File: src/rtl/jtag_axi_tap_ctrl.sv
// IEEE 1149.1 TAP controller and instruction register for the JTAG-to-AXI bridge.
// The block runs the 16-state TAP FSM, shifts and latches the IR, decodes the
// opcode for the data-register block, and drives the TDO pin.
// Optional build macro JTAG_TDO_OE_EN adds a negedge-registered tdo_oe output
// and forces tdo low whenever the pin is not being driven.
//
// state            | meaning
// TEST_LOGIC_RESET | test logic reset, IR latch forced to IDCODE
// RUN_TEST_IDLE    | idle between scans
// SELECT_DR_SCAN   | choose DR scan, or go on to the IR column
// CAPTURE_DR       | DR block captures its parallel value
// SHIFT_DR         | DR block shifts, tdo follows tdo_dr_i
// EXIT1_DR         | leave shift, last DR bit still on tdo
// PAUSE_DR         | DR shift halted
// EXIT2_DR         | resume DR shift or update
// UPDATE_DR        | DR block latches its shifted value
// SELECT_IR_SCAN   | choose IR scan, or return to reset
// CAPTURE_IR       | ir_sr loads the 2'b01 capture pattern
// SHIFT_IR         | ir_sr shifts LSB first, tdo follows ir_n_q
// EXIT1_IR         | leave shift, last IR bit still on tdo
// PAUSE_IR         | IR shift halted, ir_sr held
// EXIT2_IR         | resume IR shift or update
// UPDATE_IR        | ir_ff latches ir_sr

package jtag_axi_tap_pkg;
  typedef enum logic [3:0] {
    TEST_LOGIC_RESET, RUN_TEST_IDLE,
    SELECT_DR_SCAN, CAPTURE_DR, SHIFT_DR, EXIT1_DR, PAUSE_DR, EXIT2_DR, UPDATE_DR,
    SELECT_IR_SCAN, CAPTURE_IR, SHIFT_IR, EXIT1_IR, PAUSE_IR, EXIT2_IR, UPDATE_IR
  } tap_ctrl_fsm_t;

  typedef enum logic [3:0] {
    EXTEST, SAMPLE_PRELOAD, IC_RESET, IDCODE,
    ADDR_AXI_REG, DATA_W_AXI_REG, CTRL_AXI_REG, STATUS_AXI_REG,
    BYPASS
  } ir_decoding_t;
endpackage

module jtag_axi_tap_ctrl
  import jtag_axi_tap_pkg::*;
#(
  parameter int IR_WIDTH = 4
) (
  input  logic          tck,
  input  logic          trst,
  input  logic          tms,
  input  logic          tdi,
  input  logic          tdo_dr_i,
  output logic          tdo,
  output tap_ctrl_fsm_t tap_state,
  output ir_decoding_t  ir_dec
`ifdef JTAG_TDO_OE_EN
  ,
  output logic          tdo_oe
`endif
);

  localparam logic [IR_WIDTH-1:0] IR_IDCODE   = IR_WIDTH'(3);
  localparam logic [IR_WIDTH-1:0] IR_CAPTURE  = IR_WIDTH'(1);
  localparam logic [IR_WIDTH-1:0] IR_ALL_ONES = '1;

  tap_ctrl_fsm_t       state_q;
  logic [IR_WIDTH-1:0] ir_sr_q;
  logic [IR_WIDTH-1:0] ir_ff_q;
  logic [IR_WIDTH-1:0] ir_ff_d;
  ir_decoding_t        ir_dec_q;
  logic                ir_n_q;
  logic                ir_path;
  logic                tdo_mux;

  // Opcodes above 7 (any bit from bit 3 up) and all-ones select BYPASS.
  function automatic ir_decoding_t decode_ir(input logic [IR_WIDTH-1:0] op);
    logic [IR_WIDTH+3:0] op_ext;
    op_ext = {4'b0000, op};
    if (op == IR_ALL_ONES || op_ext[IR_WIDTH+3:3] != '0) return BYPASS;
    return ir_decoding_t'(op_ext[3:0]);
  endfunction

  // TAP state transitions on tms
  always_ff @(posedge tck or posedge trst) begin
    if (trst) begin
      state_q <= TEST_LOGIC_RESET;
    end else begin
      case (state_q)
        TEST_LOGIC_RESET: state_q <= tms ? TEST_LOGIC_RESET : RUN_TEST_IDLE;
        RUN_TEST_IDLE:    state_q <= tms ? SELECT_DR_SCAN   : RUN_TEST_IDLE;
        SELECT_DR_SCAN:   state_q <= tms ? SELECT_IR_SCAN   : CAPTURE_DR;
        CAPTURE_DR:       state_q <= tms ? EXIT1_DR         : SHIFT_DR;
        SHIFT_DR:         state_q <= tms ? EXIT1_DR         : SHIFT_DR;
        EXIT1_DR:         state_q <= tms ? UPDATE_DR        : PAUSE_DR;
        PAUSE_DR:         state_q <= tms ? EXIT2_DR         : PAUSE_DR;
        EXIT2_DR:         state_q <= tms ? UPDATE_DR        : SHIFT_DR;
        UPDATE_DR:        state_q <= tms ? SELECT_DR_SCAN   : RUN_TEST_IDLE;
        SELECT_IR_SCAN:   state_q <= tms ? TEST_LOGIC_RESET : CAPTURE_IR;
        CAPTURE_IR:       state_q <= tms ? EXIT1_IR         : SHIFT_IR;
        SHIFT_IR:         state_q <= tms ? EXIT1_IR         : SHIFT_IR;
        EXIT1_IR:         state_q <= tms ? UPDATE_IR        : PAUSE_IR;
        PAUSE_IR:         state_q <= tms ? EXIT2_IR         : PAUSE_IR;
        EXIT2_IR:         state_q <= tms ? UPDATE_IR        : SHIFT_IR;
        UPDATE_IR:        state_q <= tms ? SELECT_DR_SCAN   : RUN_TEST_IDLE;
        default:          state_q <= TEST_LOGIC_RESET;
      endcase
    end
  end

  // IR shift register: capture pattern, then shift LSB first
  always_ff @(posedge tck or posedge trst) begin
    if (trst) begin
      ir_sr_q <= '0;
    end else if (state_q == CAPTURE_IR) begin
      ir_sr_q <= IR_CAPTURE;
    end else if (state_q == SHIFT_IR) begin
      ir_sr_q <= {tdi, ir_sr_q[IR_WIDTH-1:1]};
    end
  end

  // Next IR latch value; TEST_LOGIC_RESET wins over everything else
  always_comb begin
    ir_ff_d = ir_ff_q;
    if (state_q == TEST_LOGIC_RESET) ir_ff_d = IR_IDCODE;
    else if (state_q == UPDATE_IR)   ir_ff_d = ir_sr_q;
  end

  // IR latch and decode register; decoding the next latch value lets ir_dec
  // become valid in the cycle right after UPDATE_IR / TEST_LOGIC_RESET
  always_ff @(posedge tck or posedge trst) begin
    if (trst) begin
      ir_ff_q  <= IR_IDCODE;
      ir_dec_q <= IDCODE;
    end else begin
      ir_ff_q  <= ir_ff_d;
      ir_dec_q <= decode_ir(ir_ff_d);
    end
  end

  // Negedge copy of the IR serial output so tdo changes on the falling edge
  always_ff @(negedge tck or posedge trst) begin
    if (trst) ir_n_q <= 1'b0;
    else      ir_n_q <= ir_sr_q[0];
  end

  assign ir_path   = (state_q == SHIFT_IR) || (state_q == EXIT1_IR);
  assign tdo_mux   = ir_path ? ir_n_q : tdo_dr_i;
  assign tap_state = state_q;
  assign ir_dec    = ir_dec_q;

`ifdef JTAG_TDO_OE_EN
  logic tdo_oe_q;

  // Output enable follows the shift/exit1 states, aligned to the falling edge
  always_ff @(negedge tck or posedge trst) begin
    if (trst) tdo_oe_q <= 1'b0;
    else      tdo_oe_q <= ir_path || (state_q == SHIFT_DR) || (state_q == EXIT1_DR);
  end

  assign tdo_oe = tdo_oe_q;
  assign tdo    = tdo_oe_q & tdo_mux;
`else
  assign tdo    = tdo_mux;
`endif

endmodule

File: config.mk
export PLATFORM = asap7
export DESIGN_NAME = jtag_axi_tap_ctrl
export DESIGN_NICKNAME = d
export VERILOG_FILES = /design/src/rtl/jtag_axi_tap_ctrl.sv
export SDC_FILE = /design/constraint.sdc
export NUM_CORES = 1
export LEC_CHECK = 0
export BUFFER_PORTS_ARGS = -buffer_cell BUFx2_ASAP7_75t_R
export CAP_MARGIN = 40
export CORE_MARGIN = 1.5
export CORE_UTILIZATION = 55
export CORNER = TC
export CTS_CLUSTER_SIZE = 20
export DETAILED_ROUTE_END_ITERATION = 8
export GPL_ROUTABILITY_DRIVEN = 0
export PLACE_DENSITY = 0.82
export SYNTH_ARGS = -nofsm -noshare
export SYNTH_HDL_FRONTEND = slang
export SYNTH_SLANG_ARGS = --single-unit
File: constraint.sdc
# times in ps, capacitances in fF
create_clock -name tck -period 260 [get_ports tck]
set_input_delay 52 -clock tck [delete_from_list [all_inputs] [get_ports tck]]
set_output_delay 52 -clock tck [all_outputs]
set_load 5 [all_outputs]
# Yosys cells after proc, flatten, opt, wreduce, memory -nomap -nowiden
# Index checks and enable logic that the tools add are counted.
# op_classes
eq_ne	16
n_mux	21
reduce_logical	7
# ops
op	count
$pmux 4 s12	1
$mux 4	10
$eq 4x4->1 const B	9
$eq 4x3->1 const B	4
$eq 4x2->1 const B	2
$mux 2	3
$mux 3	2
$mux 1	5
$eq 4x1->1 const B	1
$logic_not 4->1	1
$reduce_or 2->1	2
$reduce_or 3->1	1
$logic_or 1x1->1	2
$reduce_bool 2->1	1
# word_totals
register_bits	17
in_bits	5
output_inout_bits	9
wordCells	49

# Longest topological paths before layout
# Gate-level depths: netlist (run 1).
# depth
ltp_word	7
ltp_mapped	6
ltp_nobuf	4

==> results of run 1 <==
-- per-stage QoR --
stage / util [%] / cells / setup WS (ps) / TNS [ps] / hold WS (ps)
final: 70.91 / 171 / -144.6 / -144.6 / 31.27
after global routing: 70.91 / 171 / -153.4 / -153.4 / 32.20
after CTS: 70.19 / 169 / -145.6 / -145.6 / 32.22
after detailed placement: 68.28 / 165 / -91.04 / -91.04 / 58.48
after global placement: 68.28 / 165 / -90.35 / -90.35 / 56.38
after floorplan: - / 115 / -70.76 / -70.76 / 54.76
-- per-layer routing --
metal / GRT usage (%) / routed length, um / vias to the layer above
M7: 0 / 0 / -
M6: 0 / 0 / 0
M5: 1.764 / 10 / 0
M4: 1.426 / 22 / 13
M3: 9.481 / 117 / 85
M2: 9.197 / 78 / 544
M1: - / - / 390
-- flip-flops by register name, summed over array words and instances (netlist names) --
| register | cells |
|---|---|
| ir_dec | 4 |
| ir_n_q | 1 |
| ir_sr_q | 4 |
| tap_state | 4 |
| ir_ff_q | 3 |
-- power breakdown --
group / leakage, nW / total [W] / internal [W] / switching (W)
Combinational: 9.18 / 0.000252 / 0.000125 / 0.000126
Sequential: 2.74 / 0.000119 / 0.0000996 / 0.0000199
Clock: 0.469 / 0.0000490 / 0.0000254 / 0.0000237
-- layout make-up --
type	instances	area, um^2
Multi-Input combinational cell	55	6.094
Inverter	18	0.8311
Sequential cell	16	6.065
Clock buffer	4	0.3937
Timing Repair Buffer	25	2.129
Tap cell	36	1.050
Tie cell	16	0.6998
Fill cell	121	7.100
Clock inverter	1	0.04374
-- worst min-delay path, cell delays in order --
cell   delay [ps]
BUFx2          15
INVx1          10
BUFx3          33
-- cells by family (layout without fill, tap and decap cells) --
logic type	after synthesis	count (layout)	share of synthesized area (%)
xor+xnor	1	1	1.146
simple gates	24	24	16.77
compound gates	30	30	25.62
other cells	1	16	0.3125
flops	16	16	43.33
buf+inv	28	48	12.81
-- cells in the final DEF, fill, tap and decap left out, types with 2 or more instances in the layout --
cell	n
AND3x1	5
OR2x2	2
TIEHIx1	16
BUFx3	11
INVx1	17
NOR2x1	4
OA211x2	2
OA22x2	2
OAI21x1	3
AND2x2	3
OR3x1	5
OA21x2	8
AO32x1	2
AND2x4	2
AO221x1	3
DFFASRHQNx1	16
BUFx2	15
BUFx6f	2
AO21x1	6
-- what timing repair did --
item / in CTS / in global routing
hold endpoints to repair: 0 / 0
endpoints found under the setup margin: 1 / 3
pin swaps: 1 / 0
setup buffers: 0 / 2
gates resized for setup: 3 / 0
-- how the worst min path moves through the flow --
stage / startpoint / end / slack, ps / depth (start not counted)
detailed placement: ir_sr_q[1] / ir_sr_q[1] / 58 / 1
global placement: ir_sr_q[1] / ir_sr_q[1] / 56 / 1
finish: trst / tap_state[3] / 31 / 3
global route: trst / tap_state[2] / 32 / 3
floorplan: ir_sr_q[1] / ir_sr_q[1] / 55 / 1
CTS: trst / ir_dec[2] / 32 / 3
==> impl_metrics.toml, run 1 <==
[outcome]
status = "finished with violations"
violations = "negative setup slack"

[layout]
area_growth_pct = 23.64
final_area_um2 = 17.31
post_route_cells_drive_above_1_share_pct = 40.00
nets = 141
diodes = 0

[cts]
clkTransAtPathRegs_ps = 28
tritoncts = "built"
clockRootBuffer = "BUFx2"
cts.sinks = 16
cts_buffer_depth = 2
clk_latency_ps = 51
cts_inserted_buffers = 3
hold_buffers = 0
cts.htree.levels = 1

[place]
numPortBuffers = 13
hpwlAfterDp_um = 183.7
place_area_um2 = 16.66

[yosys]
synth_commonest_cells = "INVx1 (17), DFFASRHQNx1 (16), OA21x2 (8), AO21x1 (6)"
synth_top_cell_by_area = "DFFASRHQNx1"
yosys_warnings = 1
synth-seq-cells = 16
netlist_instances = 100
syn_area_per_cell_um2 = 0.1400
yosys.area.top_type_share_pct = 43.33
yosysSeqAreaShare_pct = 43.33
yosys.cell_types.count = 29
post-synth-top-count-cell = "INVx1"
async_flop_share_pct = 100.0
syn_area_um2 = 14.00
ys_top_cells_by_area = "DFFASRHQNx1 (43%), OA21x2 (5.8%), INVx1 (5.3%), AO21x1 (3.8%), AND3x1 (3.1%)"
synth_top_flop_cell = "DFFASRHQNx1"

[critical_path]
crit_slowest_cell = "DFFASRHQNx1"
critPathTopFamily = "flip-flops"
startpoint_type = "flop"
slowest_delay_ps = 53
critPathLaunch = "ir_n_q"
worstPathCellList = "INVx1, OR4x1, OA21x2, OA222x2, BUFx6f"
criticalPathCategory = "reg2out"
ff2ff_path_depth = 5
crit_path_end = "tdo"
reg2reg_slack_ps = 8
worst_r2r_endpoint = "ir_dec[3]"
cp_num_cells = 5
crit_required_ps = 208
critPathCaptureType = "primary output"
cp.arrival_ps = 353
regToRegStartpoint = "tap_state[0]"
cp_max_fo = 2
critical_path_buf_inv_count = 2

[sta]
worst_slew_pin_slew_ps = 52.13
slew_headroom_pct = 83.71
setup_viol = 1
hold_viol = 0
grt_setup_unrepaired = "true"
finalMaxSlewViolations = 0
skew_ps = 11.05
postLayoutSetupSlackWorst_ps = -144.6

[route]
wl_um = 228
dr.pass1.iters = 2
drc = 0
detail-route-antenna-nets = 0
vias = 1032
wl_per_cell_um = 1.333
vias_per_cell = 6.035
drt_iter0_drc = 45

[floorplanning]
ios = 14
dieHeight_um = 8.044
core-area_um2 = 24.41
initial_utilization_pct = 57.35
design.die.area_um2 = 64.71
die_x_um = 8.044
rows = 18

[grt]
grt_pass1_vias = 931
gr-total-overflow = 0
grt_max_degree = 16
grt_util_all_layers_pct = 4.498
grt_pass1_wl_um = 393

[power]
irDropWorstVdd_mv = 12.93
p_per_area_nw_per_um2 = 24270
power_leakage_nw = 12.39
total_power_w = 0.0004201

[hold_path]
hold_path.class = "in2async"

[run]
cap_violations = 0
No activity file was read; power rests on OpenSTA's default activity.
==> run 2: changes to the inputs <==
ABC_AREA = 1   (was unset)
PLACE_DENSITY = 0.81   (was 0.82)
==> run 2 against run 1 <==
  * Critical path type unchanged
  * Utilization up 0.12 points
  * Global-route usage rose by 0.64 points
  * Highest routed layer unchanged
  * Critical path depth fell by 2
  * Largest cell class unchanged
  * Synthesized area rose by 13%
  * Combinational power up 23%
  * The run still ends with negative setup slack unresolved
  * Worst setup slack better by 52 ps
  * Wire length rose by 21%
  * Synthesized cell count increased by 16%
  * Total power increased by 15%
  * Die area grew 8.3%
==> impl_metrics.toml, run 2 <==
[floorplanning]
core-area_um2 = 27.43
dieHeight_um = 8.372
die_x_um = 8.372
rows = 19
design.die.area_um2 = 70.09
initial_utilization_pct = 57.90
ios = 14

[cts]
cts_buffer_depth = 2
cts.htree.levels = 1
cts_inserted_buffers = 3
cts.sinks = 16
tritoncts = "built"
clk_latency_ps = 51
clockRootBuffer = "BUFx2"
clkTransAtPathRegs_ps = 29

[outcome]
violations = "negative setup slack"
status = "finished with violations"

[route]
wl_per_cell_um = 1.418
drc = 0
vias_per_cell = 5.619
wl_um = 275
vias = 1090
detail-route-antenna-nets = 0
dr.pass1.iters = 2
drt_iter0_drc = 29

[sta]
setup_viol = 2
skew_ps = 11.06
hold_viol = 0
finalMaxSlewViolations = 0
worst_slew_pin_slew_ps = 78.96
grt_setup_unrepaired = "true"
setup-tns-final_ps = -97.56
slew_headroom_pct = 75.32
postLayoutSetupSlackWorst_ps = -92.74

[run]
cap_violations = 0

[critical_path]
slowest_delay_ps = 57
worstPathCellList = "NAND2x1, OA21x2, BUFx6f"
crit_slowest_cell = "DFFASRHQNx1"
crit_required_ps = 208
reg2reg_slack_ps = 8
critPathCaptureType = "primary output"
criticalPathCategory = "reg2out"
cp_max_fo = 1
cp.arrival_ps = 301
startpoint_type = "flop"

[layout]
nets = 162
fin_util_pct = 71.03
diodes = 0
area_growth_pct = 22.68
layout_commonest_cell = "NAND2x1"
post_route_cells_drive_above_1_share_pct = 32.69
seqCellArea_um2 = 6.065
multiInputGateArea_um2 = 7.873
nFillCells = 149
final_cell_mix = "NAND2x1 (17), INVx1 (16), DFFASRHQNx1 (16), TIEHIx1 (16), BUFx2 (15)"

[power]
power_leakage_nw = 14.41
irDropWorstVdd_mv = 9.013
p_per_area_nw_per_um2 = 24770

[place]
numPortBuffers = 13
hpwlAfterDp_um = 226.7
place_ws_ps = -39.61

[yosys]
yosys.area.top_type_share_pct = 38.20
syn_area_um2 = 15.88
synth_top_flop_cell = "DFFASRHQNx1"
syn_area_per_cell_um2 = 0.1369
yosys.cell_types.count = 26
synth_top_cell_by_area = "DFFASRHQNx1"
ys_top_cells_by_area = "DFFASRHQNx1 (38%), NAND2x1 (9.4%), NAND3x1 (6.1%), AOI21x1 (5.1%), INVx1 (4.4%)"
synth_commonest_cells = "NAND2x1 (17), DFFASRHQNx1 (16), INVx1 (16), AOI21x1 (7), NOR2x1 (7)"
async_flop_share_pct = 100.0
netlist_instances = 116
yosys_warnings = 1
synth-seq-cells = 16
post-synth-top-count-cell = "NAND2x1"
yosysSeqAreaShare_pct = 38.20

[hold_path]
hold_path.class = "in2async"

[grt]
grt_pass1_vias = 1042
grt_max_degree = 16
grt_util_all_layers_pct = 5.142
gr-total-overflow = 0
grt_pass1_wl_um = 456
-- run 2: cell families (layout without fill, tap and decap cells) --
| kind of cell | count (synthesis) | after routing | synth area share, % |
|---|---|---|---|
| XOR/XNOR | 1 | 1 | 1.010 |
| flip-flops | 16 | 16 | 38.20 |
| other | 1 | 16 | 0.2755 |
| AO/OA/AOI/OAI | 22 | 22 | 15.15 |
| AND/OR/NAND/NOR | 48 | 48 | 33.43 |
| buffers and inverters | 28 | 53 | 11.94 |
-- run 2: final cells by class --
class / count / area share, %
clock buffers: 4 / 1.722
clock inverters: 1 / 0.2246
inverters: 23 / 6.287
multi-input cells: 71 / 40.42
flip-flops and latches: 16 / 31.14
well taps: 38 / 5.689
tie cells: 16 / 3.593
repair buffers: 25 / 10.93
-- run 2: worst paths after layout --
check                              to  cells past startpoint    startpoint
max in group asynchronous      ir_n_q                      2          trst
min in group tck           ir_sr_q[3]                      3           tdi
min                        ir_sr_q[3]                      3          trst
max reg2reg                 ir_dec[2]                      7  tap_state[2]
max                               tdo                      3        ir_n_q
min reg2reg                ir_sr_q[1]                      2    ir_sr_q[1]
-- run 2: power breakdown --
group | leakage (nW) | total (W) | switching, W | internal [W]
Combinational | 11.3 | 0.000310 | 0.000189 | 0.000120
Clock | 0.367 | 0.0000439 | 0.0000243 | 0.0000195
Sequential | 2.73 | 0.000129 | 0.0000211 | 0.000108
Total | 14.4 | 0.000483 | 0.000235 | 0.000248
-- run 2: metal layers --
layer | up-vias | global-route usage [%] | part of all wire (%) | wire [um]
M7 | - | 0 | 0 | 0
M6 | 0 | 0 | 0 | 0
M5 | 0 | 1.635 | 2.9 | 8
M4 | 12 | 1.847 | 8.7 | 24
M3 | 57 | 10.80 | 51 | 141
M2 | 599 | 10.70 | 37 | 101
M1 | 422 | - | - | -
-- run 2: metrics by stage --
step | cell area (um^2) | std cells | hold slack [ps] | power [W]
floorplan | 16.53 | 131 | 62.89 | 0.0003895
global placement | 18.84 | 188 | 73.40 | 0.0004265
detailed placement | 18.84 | 188 | 74.53 | 0.0004318
CTS | 19.48 | 194 | 31.32 | 0.0004826
global route | 19.48 | 194 | 30.74 | 0.0004987
finish | 19.48 | 194 | 29.06 | 0.0004825
-- run 2: what timing repair did --
item / 4_1_cts / 5_1_grt
setup buffers: 2 / 0
hold buffers: 0 / 0
hold endpoints to repair: 0 / 0
endpoints found under the setup margin: 3 / 2
gates resized for setup: 3 / 0
-- run 2: critical path, delay by kind of cell, from the launching register on --
kind            cells  cell delay, ps
flops               1              57
buf+inv             1              19
simple gates        1              14
compound gates      1              24
==> run 3: changes to the inputs <==
SKIP_LAST_GASP = 1   (was unset)
==> run 3 against run 2 <==
  * The flow still finishes with violations (negative setup slack)
  * Worst setup slack got worse by 1.6 ps
  * Final cell count stayed put
  * Highest routed layer unchanged
  * Utilization decreased by 0.11 points
  * Non-clock buffer count stayed put
  * Register-to-register slack is essentially flat
  * Via count unchanged
  * Critical endpoint unchanged
  * Total power down 0.23%
==> impl_metrics.toml, run 3 (synthesized netlist as in run 2, its figures left out) <==
[sta]
hold_viol = 0
skew_ps = 11.06
worst_slew_pin_slew_ps = 78.96
setup_viol = 2
whs_ps = 29.06
finalMaxSlewViolations = 0
postLayoutSetupSlackWorst_ps = -94.37
grt_setup_unrepaired = "true"
slew_headroom_pct = 75.32

[cts]
cts_inserted_buffers = 3
clkTransAtPathRegs_ps = 29
tritoncts = "built"
clk_latency_ps = 51
cts_buffer_depth = 2
cts.sinks = 16
cts.htree.levels = 1
hold_buffers = 0
clockRootBuffer = "BUFx2"

[layout]
final_cell_mix = "NAND2x1 (17), INVx1 (16), DFFASRHQNx1 (16), TIEHIx1 (16), BUFx2 (15)"
layout_commonest_cell = "NAND2x1"
diodes = 0
nets = 162
fin_util_pct = 70.92
area_growth_pct = 22.49
post_route_cells_drive_above_1_share_pct = 32.69

[power]
power_leakage_nw = 14.34
total_power_w = 0.0004814
p_per_area_nw_per_um2 = 24750
irDropWorstVdd_mv = 8.999

[grt]
grt_util_all_layers_pct = 5.142
grt.m2_usage_pct = 10.70
grt_pass1_wl_um = 456
grt_max_degree = 16
busiest_layer = "M3"
use_m4_pct = 1.847
use_m3_pct = 10.80
grt_pass1_vias = 1042
gr-total-overflow = 0

[route]
wl_per_cell_um = 1.418
m4WireLength_um = 24
drc = 0
detail-route-antenna-nets = 0
dr.pass1.iters = 2
drt_iter0_drc = 29
vias_per_cell = 5.619
wl_um = 275
route.m3.wl_um = 141
vias = 1090
route.layer.m2.wl_um = 101

[critical_path]
cp_max_fo = 1
criticalPathCategory = "reg2out"
cp.arrival_ps = 302
regToRegStartpoint = "tap_state[2]"
crit_required_ps = 208
startpoint_type = "flop"
critPathLaunch = "ir_n_q"
critPathCaptureType = "primary output"

[place]
place_ws_ps = -39.61
hpwlAfterDp_um = 226.7
numPortBuffers = 13

[run]
cap_violations = 0

[floorplanning]
die_x_um = 8.372
ios = 14
design.die.area_um2 = 70.09
core-area_um2 = 27.43
rows = 19
initial_utilization_pct = 57.90
dieHeight_um = 8.372

[outcome]
violations = "negative setup slack"
status = "finished with violations"

[hold_path]
hold_path.class = "in2async"
run 3: layout make-up:
| class | count | area, um^2 |
|---|---|---|
| inverters | 23 | 1.225 |
| clock inverters | 1 | 0.04374 |
| well taps | 38 | 1.108 |
| tie cells | 16 | 0.6998 |
| multi-input cells | 71 | 7.873 |
| repair buffers | 25 | 2.100 |
| flip-flops and latches | 16 | 6.065 |
| clock buffers | 4 | 0.3353 |
| fillers | 150 | 7.975 |
run 3: per-stage QoR:
stage | cell area, um^2 | std cells | TNS, ps
6_report | 19.45 | 194 | -99.20
4_1_cts | 19.45 | 194 | -98.47
5_1_grt | 19.45 | 194 | -114.7
3_3_place_gp | 18.84 | 188 | -38.02
2_1_floorplan | 16.53 | 131 | -20.47
3_5_place_dp | 18.84 | 188 | -39.61
run 3: critical path, stage by stage (launching register included):
cell and delay [ps]:
DFFASRHQNx1 57, NAND2x1 14, OA21x2 23, BUFx4f 21
run 3: final timing paths:
path | endpoint | depth (start not counted) | slack (ps)
worst max-delay path | tdo | 3 | -94
worst min-delay path | ir_sr_q[3] | 3 | 29
worst max register to register | ir_dec[2] | 7 | 8
worst min register to register | ir_sr_q[1] | 2 | 73
max in group asynchronous | ir_n_q | 2 | 119
min in group tck | ir_sr_q[3] | 3 | 37
run 3: where the power goes:
part	switching, W	internal (W)
sequential	0.0000211	0.000108
combinational	0.000189	0.000119
clock	0.0000243	0.0000195
total	0.000235	0.000247
run 3: repair_timing:
action / 4_1_cts / 5_1_grt
setup buffers: 2 / 0
endpoints found under the setup margin: 3 / 2
gates resized for setup: 2 / 0
run 3: layer usage:
layer | up-vias | part of all wire [%]
M7 | - | 0
M2 | 599 | 37
M3 | 57 | 51
M6 | 0 | 0
M5 | 0 | 2.9
M4 | 12 | 8.7
M1 | 422 | -
